This design was run with modified .lib files in place of the original ASAP7 PDK's. Gate delays, capacitances and power were changed (see the excerpt below), so these are not the results of the original ASAP7. The PDK's .lef, .gds and wire RC files are unchanged.

File: src/rtl/seg7_pattern_decoder.sv
// Recovers a 3-bit index from an active-low 7-segment pattern. A pattern must be
// stable for a qualification window before it is decoded and presented on a valid/ready output.
module seg7_pattern_decoder #(
   parameter int STABLE_CYCLES = 4,
   parameter int ERR_CNT_W     = 8
) (
   input  logic                 clk,
   input  logic                 rst,
   input  logic [6:0]           seg_in,
   output logic                 out_valid,
   input  logic                 out_ready,
   output logic [2:0]           out_idx,
   output logic [7:0]           out_onehot,
   output logic                 err,
   output logic [ERR_CNT_W-1:0] err_count,
   output logic                 overrun
);

   localparam logic [7:0]           STAB_MAX = 8'(STABLE_CYCLES - 1);
   localparam logic [6:0]           BLANK    = 7'h7F;
   localparam logic [ERR_CNT_W-1:0] ERR_ONE  = ERR_CNT_W'(1);

   typedef enum logic {
      SETTLE,
      LOCKED
   } state_t;

   state_t     state;
   state_t     state_nxt;
   logic [6:0] seg_q;
   logic [6:0] last_pat;
   logic [7:0] stab_cnt;
   logic       seg_same;
   logic       qualify;
   logic       code_ok;
   logic       is_blank;
   logic [2:0] code_idx;
   logic       accept;

   assign seg_same = (seg_in == seg_q);
   assign is_blank = (seg_q == BLANK);
   assign accept   = out_valid && out_ready;

   // LOCKED means seg_q already equals last_pat, so nothing can qualify until the input moves.
   always_comb begin
      state_nxt = state;
      qualify   = 1'b0;
      case (state)
         SETTLE: begin
            if ((stab_cnt == STAB_MAX) && seg_same && (seg_q != last_pat)) begin
               qualify   = 1'b1;
               state_nxt = LOCKED;
            end
         end
         LOCKED: begin
            if (!seg_same) begin
               state_nxt = SETTLE;
            end
         end
         default: state_nxt = SETTLE;
      endcase
   end

   always_comb begin
      code_ok  = 1'b1;
      code_idx = 3'd0;
      case (seg_q)
         7'b0000001: code_idx = 3'd0;
         7'b1001111: code_idx = 3'd1;
         7'b0010010: code_idx = 3'd2;
         7'b0000110: code_idx = 3'd3;
         7'b1001100: code_idx = 3'd4;
         7'b0100100: code_idx = 3'd5;
         7'b0100000: code_idx = 3'd6;
         7'b0001111: code_idx = 3'd7;
         default:    code_ok  = 1'b0;
      endcase
   end

   always_ff @(posedge clk) begin
      if (rst) begin
         state <= SETTLE;
      end else begin
         state <= state_nxt;
      end
   end

   always_ff @(posedge clk) begin
      if (rst) begin
         seg_q    <= BLANK;
         last_pat <= BLANK;
         stab_cnt <= 8'd0;
      end else begin
         seg_q <= seg_in;
         if (!seg_same) begin
            stab_cnt <= 8'd0;
         end else if (stab_cnt != STAB_MAX) begin
            stab_cnt <= stab_cnt + 8'd1;
         end
         if (qualify) begin
            last_pat <= seg_q;
         end
      end
   end

   // A load on the same edge as an accept overrides the clear, keeping out_valid high.
   always_ff @(posedge clk) begin
      if (rst) begin
         out_valid  <= 1'b0;
         out_idx    <= 3'd0;
         out_onehot <= 8'd0;
         err        <= 1'b0;
         err_count  <= '0;
         overrun    <= 1'b0;
      end else begin
         err <= 1'b0;
         if (accept) begin
            out_valid  <= 1'b0;
            out_onehot <= 8'd0;
         end
         if (qualify) begin
            if (code_ok) begin
               if (!out_valid || out_ready) begin
                  out_valid  <= 1'b1;
                  out_idx    <= code_idx;
                  out_onehot <= 8'd1 << code_idx;
               end else begin
                  overrun <= 1'b1;
               end
            end else if (!is_blank) begin
               err <= 1'b1;
               if (err_count != '1) begin
                  err_count <= err_count + ERR_ONE;
               end
            end
         end
      end
   end

endmodule

File: config.mk
export PLATFORM = asap7
export DESIGN_NAME = seg7_pattern_decoder
export DESIGN_NICKNAME = d
export VERILOG_FILES = /design/src/rtl/seg7_pattern_decoder.sv
export SDC_FILE = /design/constraint.sdc
export NUM_CORES = 1
export LEC_CHECK = 0
export ABC_AREA = 1
export BUFFER_PORTS_ARGS = -buffer_cell BUFx2_ASAP7_75t_R
export CAP_MARGIN = 30
export CORE_MARGIN = 2
export CORE_UTILIZATION = 50
export CORNER = TC
export CTS_CLUSTER_SIZE = 20
export DETAILED_ROUTE_END_ITERATION = 7
export GPL_ROUTABILITY_DRIVEN = 0
export PLACE_DENSITY = 0.71
export SYNTH_ARGS = -nofsm -noshare
export SYNTH_HDL_FRONTEND = slang
export SYNTH_SLANG_ARGS = --single-unit
export TC_NLDM_LIB_FILES = /design/modified/asap7sc7p5t_AO_RVT_TT_nldm_211120.lib /design/modified/asap7sc7p5t_INVBUF_RVT_TT_nldm_220122.lib /design/modified/asap7sc7p5t_OA_RVT_TT_nldm_211120.lib /design/modified/asap7sc7p5t_SIMPLE_RVT_TT_nldm_211120.lib /design/modified/asap7sc7p5t_SEQ_RVT_TT_nldm_220123.lib
File: constraint.sdc
# times in ps, capacitances in fF
create_clock -name clk -period 440 [get_ports clk]
set_clock_uncertainty 10 [all_clocks]
set_input_delay 44 -clock clk [delete_from_list [all_inputs] [get_ports clk]]
set_output_delay 44 -clock clk [all_outputs]
set_load 2 [all_outputs]
File: asap7_excerpts/config.mk
# Some lines of asap7/config.mk
# A value set with ?= is a default, which the design's own settings replace.
export DONT_USE_CELLS          = *x1p*_ASAP7* *xp*_ASAP7*
export DONT_USE_CELLS          += SDF* ICG*
export PLACE_DENSITY ?= 0.60
export MIN_ROUTING_LAYER       ?= M2
export MIN_CLK_ROUTING_LAYER   ?= M4
export MAX_ROUTING_LAYER       ?= M7
File: asap7_excerpts/tech.lef
# Some lines of asap7/lef/asap7_tech_1x_201209.lef
LAYER M1
  TYPE ROUTING ;
  DIRECTION VERTICAL ;
  PITCH 0.036 ;
  WIDTH 0.018 ;
END M1
LAYER M2
  TYPE ROUTING ;
  DIRECTION HORIZONTAL ;
  WIDTH 0.018 ;
  PITCH 0.045 0.036 ;
END M2
LAYER M3
  TYPE ROUTING ;
  DIRECTION VERTICAL ;
  PITCH 0.036 ;
  WIDTH 0.018 ;
END M3
LAYER M4
  TYPE ROUTING ;
  DIRECTION HORIZONTAL ;
  PITCH 0.048 ;
  WIDTH 0.024 ;
END M4
LAYER M5
  TYPE ROUTING ;
  DIRECTION VERTICAL ;
  PITCH 0.048 ;
  WIDTH 0.024 ;
END M5
LAYER M6
  TYPE ROUTING ;
  DIRECTION HORIZONTAL ;
  PITCH 0.064 ;
  WIDTH 0.032 ;
END M6
LAYER M7
  TYPE ROUTING ;
  DIRECTION VERTICAL ;
  PITCH 0.064 ;
  WIDTH 0.032 ;
  TYPE ROUTING ;
  DIRECTION VERTICAL ;
END M7
# Some lines of asap7/lef/asap7sc7p5t_28_R_1x_220121a.lef
SITE asap7sc7p5t
  CLASS CORE ;
  SIZE 0.054 BY 0.270 ;
END asap7sc7p5t
File: asap7_excerpts/setRC.tcl
# Some lines of asap7/setRC.tcl
# Resistance in kohm and capacitance in fF, per um of wire. Final timing uses extracted values instead.
set_layer_rc -layer M2 -resistance 4.62311E-02 -capacitance 1.84542E-01
set_layer_rc -layer M3 -resistance 3.63251E-02 -capacitance 1.53955E-01
set_layer_rc -layer M4 -resistance 2.03083E-02 -capacitance 1.89434E-01
set_layer_rc -layer M5 -resistance 1.93005E-02 -capacitance 1.71593E-01
set_layer_rc -layer M6 -resistance 1.18619E-02 -capacitance 1.76146E-01
set_layer_rc -layer M7 -resistance 1.25311E-02 -capacitance 1.47030E-01
set_wire_rc -signal -resistance 3.23151E-02 -capacitance 1.73323E-01
set_wire_rc -clock -resistance 5.13971E-02 -capacitance 1.44549E-01
File: asap7_excerpts/modified/cells.lib
/* modified .lib: these are not the original PDK's values */
/* An excerpt, not the whole library; the values are the modified ones that the flow read. It holds,
   for a selection of cell families, the type with the most instances after synthesis of the first
   run. Some cells of the worst setup path after synthesis of the first run are included. Some of
   that path's arcs have their delay table, with only the index points near the path's slews and
   loads. Further tables are examples, with their first few index points only. All files have the
   units and conditions of the first. Other cells, attributes and tables are omitted. */
/* /design/modified/asap7sc7p5t_AO_RVT_TT_nldm_211120.lib (modified) */
library (asap7sc7p5t_AO_RVT_TT_nldm_211120) {
  delay_model : table_lookup;
  capacitive_load_unit (1,ff);
  leakage_power_unit : "1pW";
  time_unit : "1ps";
  voltage_unit : "1V";
  input_threshold_pct_fall : 50;
  input_threshold_pct_rise : 50;
  nom_voltage : 0.7;
  output_threshold_pct_fall : 50;
  output_threshold_pct_rise : 50;
  slew_lower_threshold_pct_fall : 10;
  slew_lower_threshold_pct_rise : 10;
  slew_upper_threshold_pct_fall : 90;
  slew_upper_threshold_pct_rise : 90;
  lu_table_template (delay_template_7x7_x1) {
    variable_1 : input_net_transition;
    variable_2 : total_output_net_capacitance;
  }
  cell (AO21x1_ASAP7_75t_R) {
    area : 0.08748;
    leakage_power () {
      value : 169.866;
    }
    pin (Y) {
      direction : output;
      function : "(A1 * A2) + (B)";
      timing () {
        related_pin : "A1";
        timing_sense : positive_unate;
        timing_type : combinational;
        cell_rise (delay_template_7x7_x1) {
          index_1 ("5, 10");
          index_2 ("0.72, 1.44, 2.88");
          values ( \
            "25.5793, 30.5999, 39.7228", \
            "27.279, 32.2971, 41.4116" \
          );
        }
      }
    }
    pin (A1) {
      direction : input;
      capacitance : 0.711712;
    }
    pin (A2) {
      direction : input;
      capacitance : 0.729626;
    }
    pin (B) {
      direction : input;
      capacitance : 0.730543;
    }
  }
}
/* /design/modified/asap7sc7p5t_INVBUF_RVT_TT_nldm_220122.lib (modified) */
library (asap7sc7p5t_INVBUF_RVT_TT_nldm_211120) {
  lu_table_template (delay_template_7x7_x1) {
    variable_1 : input_net_transition;
    variable_2 : total_output_net_capacitance;
  }
  power_lut_template (power_template_7x7_x1) {
    variable_1 : input_transition_time;
    variable_2 : total_output_net_capacitance;
  }
  cell (BUFx6f_ASAP7_75t_R) {
    area : 0.1458;
    leakage_power () {
      value : 540.239;
    }
    pin (Y) {
      direction : output;
      function : "A";
      timing () {
        related_pin : "A";
        timing_sense : positive_unate;
        timing_type : combinational;
        cell_rise (delay_template_7x7_x1) {
          index_1 ("10, 20, 40, 80");
          index_2 ("2.88, 5.76, 11.52");
          values ( \
            "25.2866, 29.0081, 35.5663", \
            "30.3773, 34.0836, 40.6146", \
            "38.0539, 41.8737, 48.4764", \
            "48.5212, 52.5203, 59.2379" \
          );
        }
      }
    }
    pin (A) {
      direction : input;
      capacitance : 1.3833;
    }
  }
  cell (INVx1_ASAP7_75t_R) {
    area : 0.04374;
    leakage_power () {
      value : 40.927;
    }
    pin (Y) {
      direction : output;
      function : "!A";
      internal_power () {
        related_pin : "A";
        rise_power (power_template_7x7_x1) {
          index_1 ("5, 10");
          index_2 ("0.72, 1.44, 2.88");
          values ( \
            "0.106987, 0.109786, 0.111677", \
            "0.102289, 0.104929, 0.105738" \
          );
        }
      }
    }
    pin (A) {
      direction : input;
      capacitance : 0.626127;
    }
  }
  cell (INVx2_ASAP7_75t_R) {
    area : 0.05832;
    pin (Y) {
      direction : output;
      function : "!A";
      timing () {
        related_pin : "A";
        timing_sense : negative_unate;
        timing_type : combinational;
        cell_rise (delay_template_7x7_x1) {
          index_1 ("10, 20, 40");
          index_2 ("1.44, 2.88, 5.76");
          values ( \
            "7.86538, 10.628, 16.0938", \
            "10.5172, 14.0782, 19.7415", \
            "14.1255, 19.0793, 26.4206" \
          );
        }
      }
    }
    pin (A) {
      direction : input;
      capacitance : 1.20474;
    }
  }
}
/* /design/modified/asap7sc7p5t_OA_RVT_TT_nldm_211120.lib (modified) */
library (asap7sc7p5t_OA_RVT_TT_nldm_211120) {
  lu_table_template (delay_template_7x7_x1) {
    variable_1 : input_net_transition;
    variable_2 : total_output_net_capacitance;
  }
  cell (OAI21x1_ASAP7_75t_R) {
    area : 0.11664;
    leakage_power () {
      value : 109.266;
    }
    pin (Y) {
      direction : output;
      function : "(!A1 * !A2) + (!B)";
      timing () {
        related_pin : "A1";
        timing_sense : negative_unate;
        timing_type : combinational;
        cell_rise (delay_template_7x7_x1) {
          index_1 ("5, 10");
          index_2 ("0.72, 1.44, 2.88");
          values ( \
            "17.0471, 21.7493, 31.0814", \
            "19.5502, 24.2995, 33.6905" \
          );
        }
      }
    }
    pin (A1) {
      direction : input;
      capacitance : 1.16802;
    }
    pin (A2) {
      direction : input;
      capacitance : 1.00012;
    }
    pin (B) {
      direction : input;
      capacitance : 1.31322;
    }
  }
}
/* /design/modified/asap7sc7p5t_SIMPLE_RVT_TT_nldm_211120.lib (modified) */
library (asap7sc7p5t_SIMPLE_RVT_TT_nldm_211120) {
  lu_table_template (delay_template_7x7_x1) {
    variable_1 : input_net_transition;
    variable_2 : total_output_net_capacitance;
  }
  power_lut_template (power_template_7x7_x1) {
    variable_1 : input_transition_time;
    variable_2 : total_output_net_capacitance;
  }
  cell (AND4x1_ASAP7_75t_R) {
    area : 0.10206;
    leakage_power () {
      value : 100.419;
    }
    pin (Y) {
      direction : output;
      function : "(A * B * C * D)";
      timing () {
        related_pin : "A";
        timing_sense : positive_unate;
        timing_type : combinational;
        cell_rise (delay_template_7x7_x1) {
          index_1 ("5, 10");
          index_2 ("0.72, 1.44, 2.88");
          values ( \
            "36.9827, 42.7753, 52.5777", \
            "38.5678, 44.41, 54.1401" \
          );
        }
      }
    }
    pin (A) {
      direction : input;
      capacitance : 0.648136;
    }
    pin (B) {
      direction : input;
      capacitance : 0.602248;
    }
    pin (C) {
      direction : input;
      capacitance : 0.598741;
    }
    pin (D) {
      direction : input;
      capacitance : 0.618879;
    }
  }
  cell (NAND2x1_ASAP7_75t_R) {
    area : 0.08748;
    leakage_power () {
      value : 123.168;
    }
    pin (Y) {
      direction : output;
      function : "(!A) + (!B)";
      internal_power () {
        related_pin : "B";
        rise_power (power_template_7x7_x1) {
          index_1 ("5, 10, 20");
          index_2 ("0.72, 1.44, 2.88");
          values ( \
            "0.135726, 0.141126, 0.145499", \
            "0.130387, 0.134617, 0.13951", \
            "0.125105, 0.128323, 0.133199" \
          );
        }
      }
    }
    pin (A) {
      direction : input;
      capacitance : 0.980281;
    }
    pin (B) {
      direction : input;
      capacitance : 0.980428;
    }
  }
  cell (NAND2x2_ASAP7_75t_R) {
    area : 0.1458;
    pin (Y) {
      direction : output;
      function : "(!A) + (!B)";
      timing () {
        related_pin : "B";
        timing_sense : negative_unate;
        timing_type : combinational;
        cell_rise (delay_template_7x7_x1) {
          index_1 ("20, 40");
          index_2 ("1.44, 2.88");
          values ( \
            "12.7783, 16.0733", \
            "17.086, 21.5141" \
          );
        }
      }
    }
    pin (A) {
      direction : input;
      capacitance : 1.90283;
    }
    pin (B) {
      direction : input;
      capacitance : 2.01912;
    }
  }
  cell (NOR2x1_ASAP7_75t_R) {
    area : 0.08748;
    leakage_power () {
      value : 54.9821;
    }
    pin (Y) {
      direction : output;
      function : "(!A * !B)";
      timing () {
        related_pin : "B";
        timing_sense : negative_unate;
        timing_type : combinational;
        cell_rise (delay_template_7x7_x1) {
          index_1 ("10, 20");
          index_2 ("0.72, 1.44, 2.88");
          values ( \
            "12.4332, 16.2936, 23.5167", \
            "15.7157, 20.2563, 27.6774" \
          );
        }
      }
    }
    pin (A) {
      direction : input;
      capacitance : 1.06144;
    }
    pin (B) {
      direction : input;
      capacitance : 1.07821;
    }
  }
  cell (OR2x2_ASAP7_75t_R) {
    area : 0.08748;
    leakage_power () {
      value : 100.625;
    }
    pin (Y) {
      direction : output;
      function : "(A) + (B)";
      timing () {
        related_pin : "A";
        timing_sense : positive_unate;
        timing_type : combinational;
        cell_rise (delay_template_7x7_x1) {
          index_1 ("5, 10, 20");
          index_2 ("1.44, 2.88");
          values ( \
            "17.7556, 20.9932", \
            "19.4486, 22.7015", \
            "22.6801, 25.891" \
          );
        }
      }
    }
    pin (A) {
      direction : input;
      capacitance : 0.628329;
    }
    pin (B) {
      direction : input;
      capacitance : 0.645747;
    }
  }
  cell (XOR2x2_ASAP7_75t_R) {
    area : 0.16038;
    leakage_power () {
      value : 198.615;
    }
    pin (Y) {
      direction : output;
      function : "(A * !B) + (!A * B)";
      timing () {
        related_pin : "A";
        timing_sense : positive_unate;
        timing_type : combinational;
        when : "!B";
        cell_rise (delay_template_7x7_x1) {
          index_1 ("5, 10");
          index_2 ("1.44, 2.88");
          values ( \
            "21.9495, 25.672", \
            "23.0989, 26.8189" \
          );
        }
      }
    }
    pin (A) {
      direction : input;
      capacitance : 1.06817;
    }
    pin (B) {
      direction : input;
      capacitance : 1.12756;
    }
  }
}
/* /design/modified/asap7sc7p5t_SEQ_RVT_TT_nldm_220123.lib (modified) */
library (asap7sc7p5t_SEQ_RVT_TT_nldm_220123) {
  lu_table_template (delay_template_7x7) {
    variable_1 : input_net_transition;
    variable_2 : total_output_net_capacitance;
  }
  power_lut_template (passive_power_template_7x1) {
    variable_1 : input_transition_time;
  }
  cell (DFFHQNx1_ASAP7_75t_R) {
    area : 0.2916;
    leakage_power () {
      value : 317.037;
    }
    pin (QN) {
      direction : output;
      function : "IQN";
      timing () {
        related_pin : "CLK";
        timing_sense : non_unate;
        timing_type : rising_edge;
        cell_rise (delay_template_7x7) {
          index_1 ("5, 10");
          index_2 ("0.72, 1.44");
          values ( \
            "45.479, 50.2057", \
            "47.153, 51.885" \
          );
        }
      }
    }
    pin (CLK) {
      direction : input;
      capacitance : 0.460494;
      internal_power () {
        when : "(!D * !QN)";
        fall_power (passive_power_template_7x1) {
          index_1 ("5, 10");
          values ( \
            "0.407424, 0.404988" \
          );
        }
      }
    }
    pin (D) {
      direction : input;
      capacitance : 0.542057;
    }
    ff (IQN,IQNN) {
      clocked_on : "CLK";
      next_state : "!D";
    }
  }
}
# results with the modified .lib
The excerpt's cells in the synthesized netlist of the first run --
Instances and area:
- INVx1 | count 56, total area 2.449 µm²
- NAND2x1 | count 50, total area 4.374 µm²
- DFFHQNx1 | count 45, total area 13.122 µm²
- NAND2x2 | count 26, total area 3.791 µm²
- NOR2x1 | count 20, total area 1.750 µm²
- INVx2 | count 17, total area 0.991 µm²
- OR2x2 | count 15, total area 1.312 µm²
- XOR2x2 | count 12, total area 1.925 µm²
- BUFx6f | count 10, total area 1.458 µm²
- AO21x1 | count 8, total area 0.700 µm²
- AND4x1 | count 4, total area 0.408 µm²
- OAI21x1 | count 3, total area 0.350 µm²
- types not in the excerpt (18) | count 90, total area 12.787 µm²
- total | count 356, total area 45.417 µm²

Worst setup path after synthesis of the first run, arc by arc --
No wires, ideal clock.
Launch: path type register to register, launch clock arrival 0.0 ps
Arcs:
- DFFHQNx1 | timing arc CLK->QN, edge in and out rise->rise, input slew 0.0 ps, fanout 1, output load 1.38 fF, cell delay 48.1 ps
- BUFx6f | timing arc A->Y, edge in and out rise->rise, input slew 23.5 ps, fanout 7, output load 8.89 fF, cell delay 39.0 ps
- NAND2x2 | timing arc B->Y, edge in and out rise->fall, input slew 27.0 ps, fanout 2, output load 2.28 fF, cell delay 12.6 ps
- NOR2x1 | timing arc B->Y, edge in and out fall->rise, input slew 14.4 ps, fanout 2, output load 1.96 fF, cell delay 20.7 ps
- NAND2x1 | timing arc A->Y, edge in and out rise->fall, input slew 29.3 ps, fanout 3, output load 2.69 fF, cell delay 17.8 ps
- NAND2x1 | timing arc A->Y, edge in and out fall->rise, input slew 21.0 ps, fanout 2, output load 2.65 fF, cell delay 22.8 ps
- NOR2x2 | timing arc A->Y, edge in and out rise->fall, input slew 29.9 ps, fanout 2, output load 2.97 fF, cell delay 24.7 ps
- NAND2x2 | timing arc A->Y, edge in and out fall->rise, input slew 25.6 ps, fanout 2, output load 4.33 fF, cell delay 22.4 ps
- INVx4 | timing arc A->Y, edge in and out rise->fall, input slew 27.2 ps, fanout 2, output load 3.15 fF, cell delay 10.6 ps
- NOR2x2 | timing arc B->Y, edge in and out fall->rise, input slew 11.2 ps, fanout 5, output load 6.94 fF, cell delay 27.3 ps
- NAND2x2 | timing arc B->Y, edge in and out rise->fall, input slew 46.4 ps, fanout 2, output load 3.67 fF, cell delay 18.6 ps
- BUFx12f | timing arc A->Y, edge in and out fall->fall, input slew 22.1 ps, fanout 10, output load 20.19 fF, cell delay 42.5 ps
- NAND2x2 | timing arc B->Y, edge in and out fall->rise, input slew 27.5 ps, fanout 1, output load 1.28 fF, cell delay 14.0 ps
- NAND3x1 | timing arc A->Y, edge in and out rise->fall, input slew 17.1 ps, fanout 1, output load 1.20 fF, cell delay 11.1 ps
- INVx2 | timing arc A->Y, edge in and out fall->rise, input slew 16.5 ps, fanout 1, output load 0.54 fF, cell delay 7.5 ps
At the end point: arrival time 339.7 ps, required time 415.4 ps, slack 75.7 ps

# results with the modified .lib
==> results of run 1 <==
metrics by stage:
stage	instance area, µm²	util, %
5_1_grt	49.4	56.9
6_report	49.4	56.9
3_5_place_dp	47.6	54.9
4_1_cts	49.4	56.9
3_3_place_gp	47.6	54.9
2_1_floorplan	45.4	-
critical path: cells and delay by family (launching register included):
kind / cells / cell delay [ps]
DFF: 1 / 100
buffers and inverters: 2 / 22
and+or+nand+nor: 10 / 264
power breakdown:
part           leakage (nW)  switching, mW  internal (mW)  total [mW]
clock network         0.843         0.0403         0.0145      0.0549
registers              13.6        0.00340         0.0856      0.0890
logic                  38.6         0.0124        0.00889      0.0213
total                  53.0         0.0561          0.109       0.165
area by class of cell:
cell class | instances | share of cell area (%)
repair buffers | 49 | 7.44
inverters | 76 | 7.44
well taps | 68 | 4.01
flip-flops and latches | 45 | 26.6
clock inverters | 2 | 0.295
clock buffers | 6 | 1.03
multi-input cells | 219 | 53.2
routing by layer:
layer | vias to the layer above | wire [µm] | share of wire [%]
M1 | 1142 | - | -
M2 | 1274 | 251 | 42
M3 | 53 | 300 | 50
M4 | 22 | 35 | 5.8
M5 | 0 | 13 | 2.2
M6 | 0 | 0 | 0
M7 | - | 0 | 0
flip-flops by register name, summed over array words and instances (netlist names):
signal and flops:
err_count 8, err 1, state 1, seg_q 7, out_onehot 8, overrun 1, stab_cnt 8, out_idx 3
last_pat 7, out_valid 1
logic make-up (layout without fill, tap and decap cells):
group,after synthesis,in the layout,synth area share (%)
buffers and inverters,92,133,13.2
AOI/OAI and AO/OA,14,14,3.15
DFF,45,45,28.9
and+or+nand+nor,183,183,47.0
xor gates and xnor gates,22,22,7.77
final timing paths:
path,depth (start not counted),endpoint,from
max reg2reg,12,out_onehot[0],seg_q[5]
min,5,out_onehot[0],out_ready
max,12,out_onehot[0],seg_q[5]
min reg2reg,3,overrun,overrun
cell usage in the layout, fill, tap and decap left out:
cell type	count
INVx1	56
BUFx2	51
NAND2x1	50
DFFHQNx1	45
NAND3x1	39
NAND2x2	26
NOR2x1	20
INVx2	17
OR2x2	15
XOR2x2	12
OR3x1	12
XNOR2x2	10
NOR2x2	8
AO21x1	8
INVx3	4
AND4x1	4
OAI21x1	3
NOR3x1	2
AND3x1	2
OR4x1	2
AOI21x1	2
BUFx6f	2
BUFx3	2
NAND3x2	1
OAI22x1	1
INVx4	1
OR5x1	1
AND4x2	1
what timing repair did:
action	in CTS	in global routing
endpoints found under the hold margin	8	0
gates resized for setup	0	0
hold buffers	15	0
==> reports/qor.csv, run 1 <==
stage;metric;value;unit
timing;setup violators final;0;
cells_and_area;Inserted Diodes;0;
cells_and_area;Multi-input gate area;26.3;µm²
floorplan;full die area;183;µm²
place;Port Buffers;31;
global_routing;M2 global-route usage;9.25;%
worst_hold_path;Worst Hold Class;primary input to flop;
routing;first-iteration detailed-routing DRC count;55;
clock_tree;CTS tree;built;
power;Total Power;165;µW
critical_path;CP most frequent cell;NAND2x1;
clock_tree;Reg clk slew, reported paths;64;ps
yosys;Synth Net Count;366;
timing;worst setup margin;27.6;ps
global_routing;M3 Resource Use GR;9.17;%
floorplan;core area;86.8;µm²
floorplan;io pins;32;
timing;actual slew at the worst max-slew pin;146;ps
routing;ANT nets after route;0;
yosys;Post-Syn Area;45.4;µm²
yosys;Synth top area share;28.9;%
timing;RSZ-0062 raised after global routing;false;
routing;drt drc;0;
critical_path;Critical Path End Type;flop;
yosys;Mapped Avg Cell Area;0.128;µm²
routing;routed wire length;599;µm
cells_and_area;Reg area;13.1;µm²
critical_path;CP Class;flop to flop;
place;cell count after placement;442;
critical_path;critical path, cell by cell;NAND2x1 -> NOR2x2 -> NAND2x1 -> NAND2x1 -> NOR2x2 -> NAND2x2 -> INVx4 -> NOR2x2 -> NAND2x2 -> NAND2x1 -> NAND3x1 -> INVx1;
yosys;Commonest cells post-synth;56 x INVx1, 50 x NAND2x1, 45 x DFFHQNx1;
yosys;Syn Inst Count;356;
yosys;Yosys reg bits;45;
yosys;Top FF cell, synth;DFFHQNx1;
power;static leakage;53.0;nW
clock_tree;# Post-CTS Setup Buffers;0;
yosys;ranking of synthesized cells by area;DFFHQNx1 29%, NAND3x1 14%, NAND2x1 9.6%, NAND2x2 8.3%, INVx1 5.4%;
clock_tree;CTS buffer count;5;
critical_path;R2R Setup Slk;28;ps
cells_and_area;Layout Cells excl Fill;465;
clock_tree;Root Buffer;BUFx2;
cells_and_area;Area Growth Syn to Fin;8.76;%
global_routing;largest net degree at the start of global routing;23;
critical_path;CP max-delay cell;DFFHQNx1;
yosys;post-synth top area cell;DFFHQNx1;
timing;Max Slew Vio Count;0;
clock_tree;clk buf depth;2;
yosys;Seq/Total Area, Yosys;28.9;%
status;outcome;finished, final reports clean;
critical_path;worst path required time;509;ps
power;P per Cell Area;3340;nW/µm²
routing;detailed-route via count;2491;
critical_path;crit path max fanout;11;
place;worst slack, placed;35.6;ps
place;post-DP HPWL;480;µm
timing;setup_tns;0;ps
timing;final worst path period need;412;ps
cells_and_area;fill cell count;453;
global_routing;global route total overflow;0;
routing;drt wl/cell;1.29;µm
global_routing;M4 Use GR;1.66;%
floorplan;Die Y;13.5;µm
yosys;yosys warns;1;
timing;Final Hold Fails;0;
routing;TritonRoute pass-1 iters;2;
cells_and_area;share of cells above drive strength 1;37.8;%
cells_and_area;Final #Nets;406;
floorplan;row count;34;
global_routing;gr busiest metal;M2;
timing;Fmax achieved;2430;MHz
clock_tree;CTS H-tree depth;2;
yosys;most common cell in the netlist;INVx1;
timing;max_slew headroom;54.3;%
flow_run;Max-Cap Viols;0;
clock_tree;clock sink count;45;
timing;Final period util;93.7;%
global_routing;global-route wire length before repair;1080;µm
clock_tree;Skew-Pair Late Insertion Delay;92;ps
routing;vias per cell;5.36;
yosys;post-synth cell types;30;
critical_path;largest stage delay on the critical path;100;ps
floorplan;DIE WIDTH;13.5;µm
critical_path;critical path arrival;482;ps
timing;hold_ws;21.6;ps
critical_path;CP Launch Type;flop;
global_routing;number of global-route vias before repair;2482;
yosys;asr flop ratio synth;0;%
global_routing;gr usage total;4.37;%
power;VDD IR max;1140;µV
floorplan;Initial Util;52.4;%
(Power assumes the default switching activity.)
==> run 2, diff against run 1 <==
- CORE_UTILIZATION: 50 -> 26
- PLACE_DENSITY: 0.71 -> unset
# results with the modified .lib
==> reports/qor.csv, run 2 (synthesized netlist as in run 1, its figures left out) <==
stage;metric;value;unit
status;outcome;finished, final reports clean;
global_routing;largest net degree at the start of global routing;16;
cells_and_area;most frequent cells in the layout;56 x INVx1, 50 x NAND2x1, 46 x BUFx2, 45 x DFFHQNx1, 39 x NAND3x1;
clock_tree;Root Buffer;BUFx4;
timing;setup_tns;0;ps
routing;routed wire length;665;µm
routing;vias per cell;5.07;
cells_and_area;Layout Utilization;29.7;%
floorplan;Initial Util;26.7;%
clock_tree;clock sink count;45;
routing;detailed-route via count;2507;
timing;max_slew headroom;53.7;%
timing;Final Hold Fails;0;
floorplan;full die area;296;µm²
timing;RSZ-0062 raised after global routing;false;
cells_and_area;share of cells above drive strength 1;37.9;%
flow_run;Max-Cap Viols;0;
power;VDD IR max;1010;µV
critical_path;crit path max fanout;11;
timing;Final period util;93.2;%
routing;drt wl/cell;1.35;µm
timing;Max Slew Vio Count;0;
cells_and_area;Largest regs;err_count (8), out_onehot (8), stab_cnt (8);
timing;final worst path period need;410;ps
cells_and_area;post-route cell area;50.5;µm²
critical_path;CP Class;flop to flop;
place;post-DP HPWL;559;µm
floorplan;DIE WIDTH;17.2;µm
floorplan;io pins;32;
routing;drt drc;0;
place;Port Buffers;31;
critical_path;Critical Path End Type;flop;
routing;TritonRoute pass-1 iters;3;
cells_and_area;fill cell count;784;
clock_tree;Skew-Pair Late Insertion Delay;94;ps
timing;Fmax achieved;2440;MHz
cells_and_area;Inserted Diodes;0;
global_routing;global-route wire length before repair;1110;µm
cells_and_area;Final #Nets;407;
worst_hold_path;Worst Hold Class;primary input to flop;
clock_tree;Reg clk slew, reported paths;43;ps
floorplan;core area;170;µm²
timing;setup violators final;0;
critical_path;worst path required time;522;ps
clock_tree;clk buf depth;2;
clock_tree;# Post-CTS Setup Buffers;0;
place;Placed Area;48.6;µm²
floorplan;Die Y;17.2;µm
power;static leakage;53.6;nW
critical_path;CP Launch Type;flop;
clock_tree;cells resized by post-CTS repair;0;
power;Total Power;174;µW
cells_and_area;commonest non-fill, non-tap cell in the layout;INVx1;
critical_path;worst reg2reg path depth;12;
power;P per Cell Area;3440;nW/µm²
clock_tree;CTS buffer count;5;
global_routing;gr usage total;2.80;%
floorplan;row count;48;
cells_and_area;Area Growth Syn to Fin;11.2;%
critical_path;critical path arrival;492;ps
routing;first-iteration detailed-routing DRC count;18;
routing;ANT nets after route;0;
critical_path;R2R Setup Slk;30;ps
global_routing;number of global-route vias before repair;2421;
global_routing;global route total overflow;0;
timing;actual slew at the worst max-slew pin;148;ps
clock_tree;CTS H-tree depth;2;
worst_hold_path;Hold Path Cell Cnt;5;
clock_tree;CTS tree;built;
## run 2: stage by stage
step / hold WS [ps] / worst slack (ps) / instances
floorplan: 43.8 / 75.7 / 356
global placement: 53.3 / 40.8 / 471
detailed placement: 52.9 / 35.5 / 471
CTS: 19.6 / 28.3 / 494
global route: 23.2 / 10.5 / 494
finish: 20.8 / 29.8 / 494
## run 2: critical path: stages, from the launching register on
cell and delay [ps]:
DFFHQNx1 94, NAND2x1 35, NOR2x2 25, NAND2x1 29, NAND2x1 20, NOR2x2 23
NAND2x2 16, INVx4 11, NOR2x2 28, NAND2x2 61, NAND2x1 23, NAND3x1 16
INVx1 11
## run 2: cell type report
| type | count | area, µm² | area share, % |
|---|---|---|---|
| tap | 96 | 2.80 | 5.54 |
| clock inverter | 2 | 0.190 | 0.375 |
| timing repair buffer | 50 | 3.76 | 7.45 |
| inverter | 76 | 3.67 | 7.28 |
| multi-input combinational | 219 | 26.3 | 52.1 |
| sequential | 45 | 13.1 | 26.0 |
| clock buffer | 6 | 0.656 | 1.30 |
## run 2: path summary, 6_finish.rpt
| check | start | end |
|---|---|---|
| max | seg_q[5] | out_onehot[0] |
| min | rst | err_count[7] |
| max reg2reg | seg_q[5] | out_onehot[0] |
| min reg2reg | err_count[7] | err_count[7] |
## run 2: routing by layer
| layer | track usage (%) | wire (µm) | vias to the layer above | share of wire (%) |
|---|---|---|---|---|
| M7 | 0 | 0 | - | 0 |
| M6 | 0 | 0 | 0 | 0 |
| M5 | 0.605 | 11 | 0 | 1.7 |
| M4 | 0.991 | 39 | 16 | 5.9 |
| M3 | 5.39 | 307 | 70 | 46 |
| M2 | 6.59 | 307 | 1277 | 46 |
| M1 | - | - | 1144 | - |
## run 2: where the power goes
part	internal, mW	switching, mW
Clock	0.0213	0.0419
Combinational	0.00899	0.0125
Sequential	0.0854	0.00337
Total	0.116	0.0578
## run 2: timing repair
| item | CTS | global route |
|---|---|---|
| hold buffers | 15 | 0 |
| endpoints found under the setup margin | 0 | 0 |
| endpoints found under the hold margin | 16 | 0 |
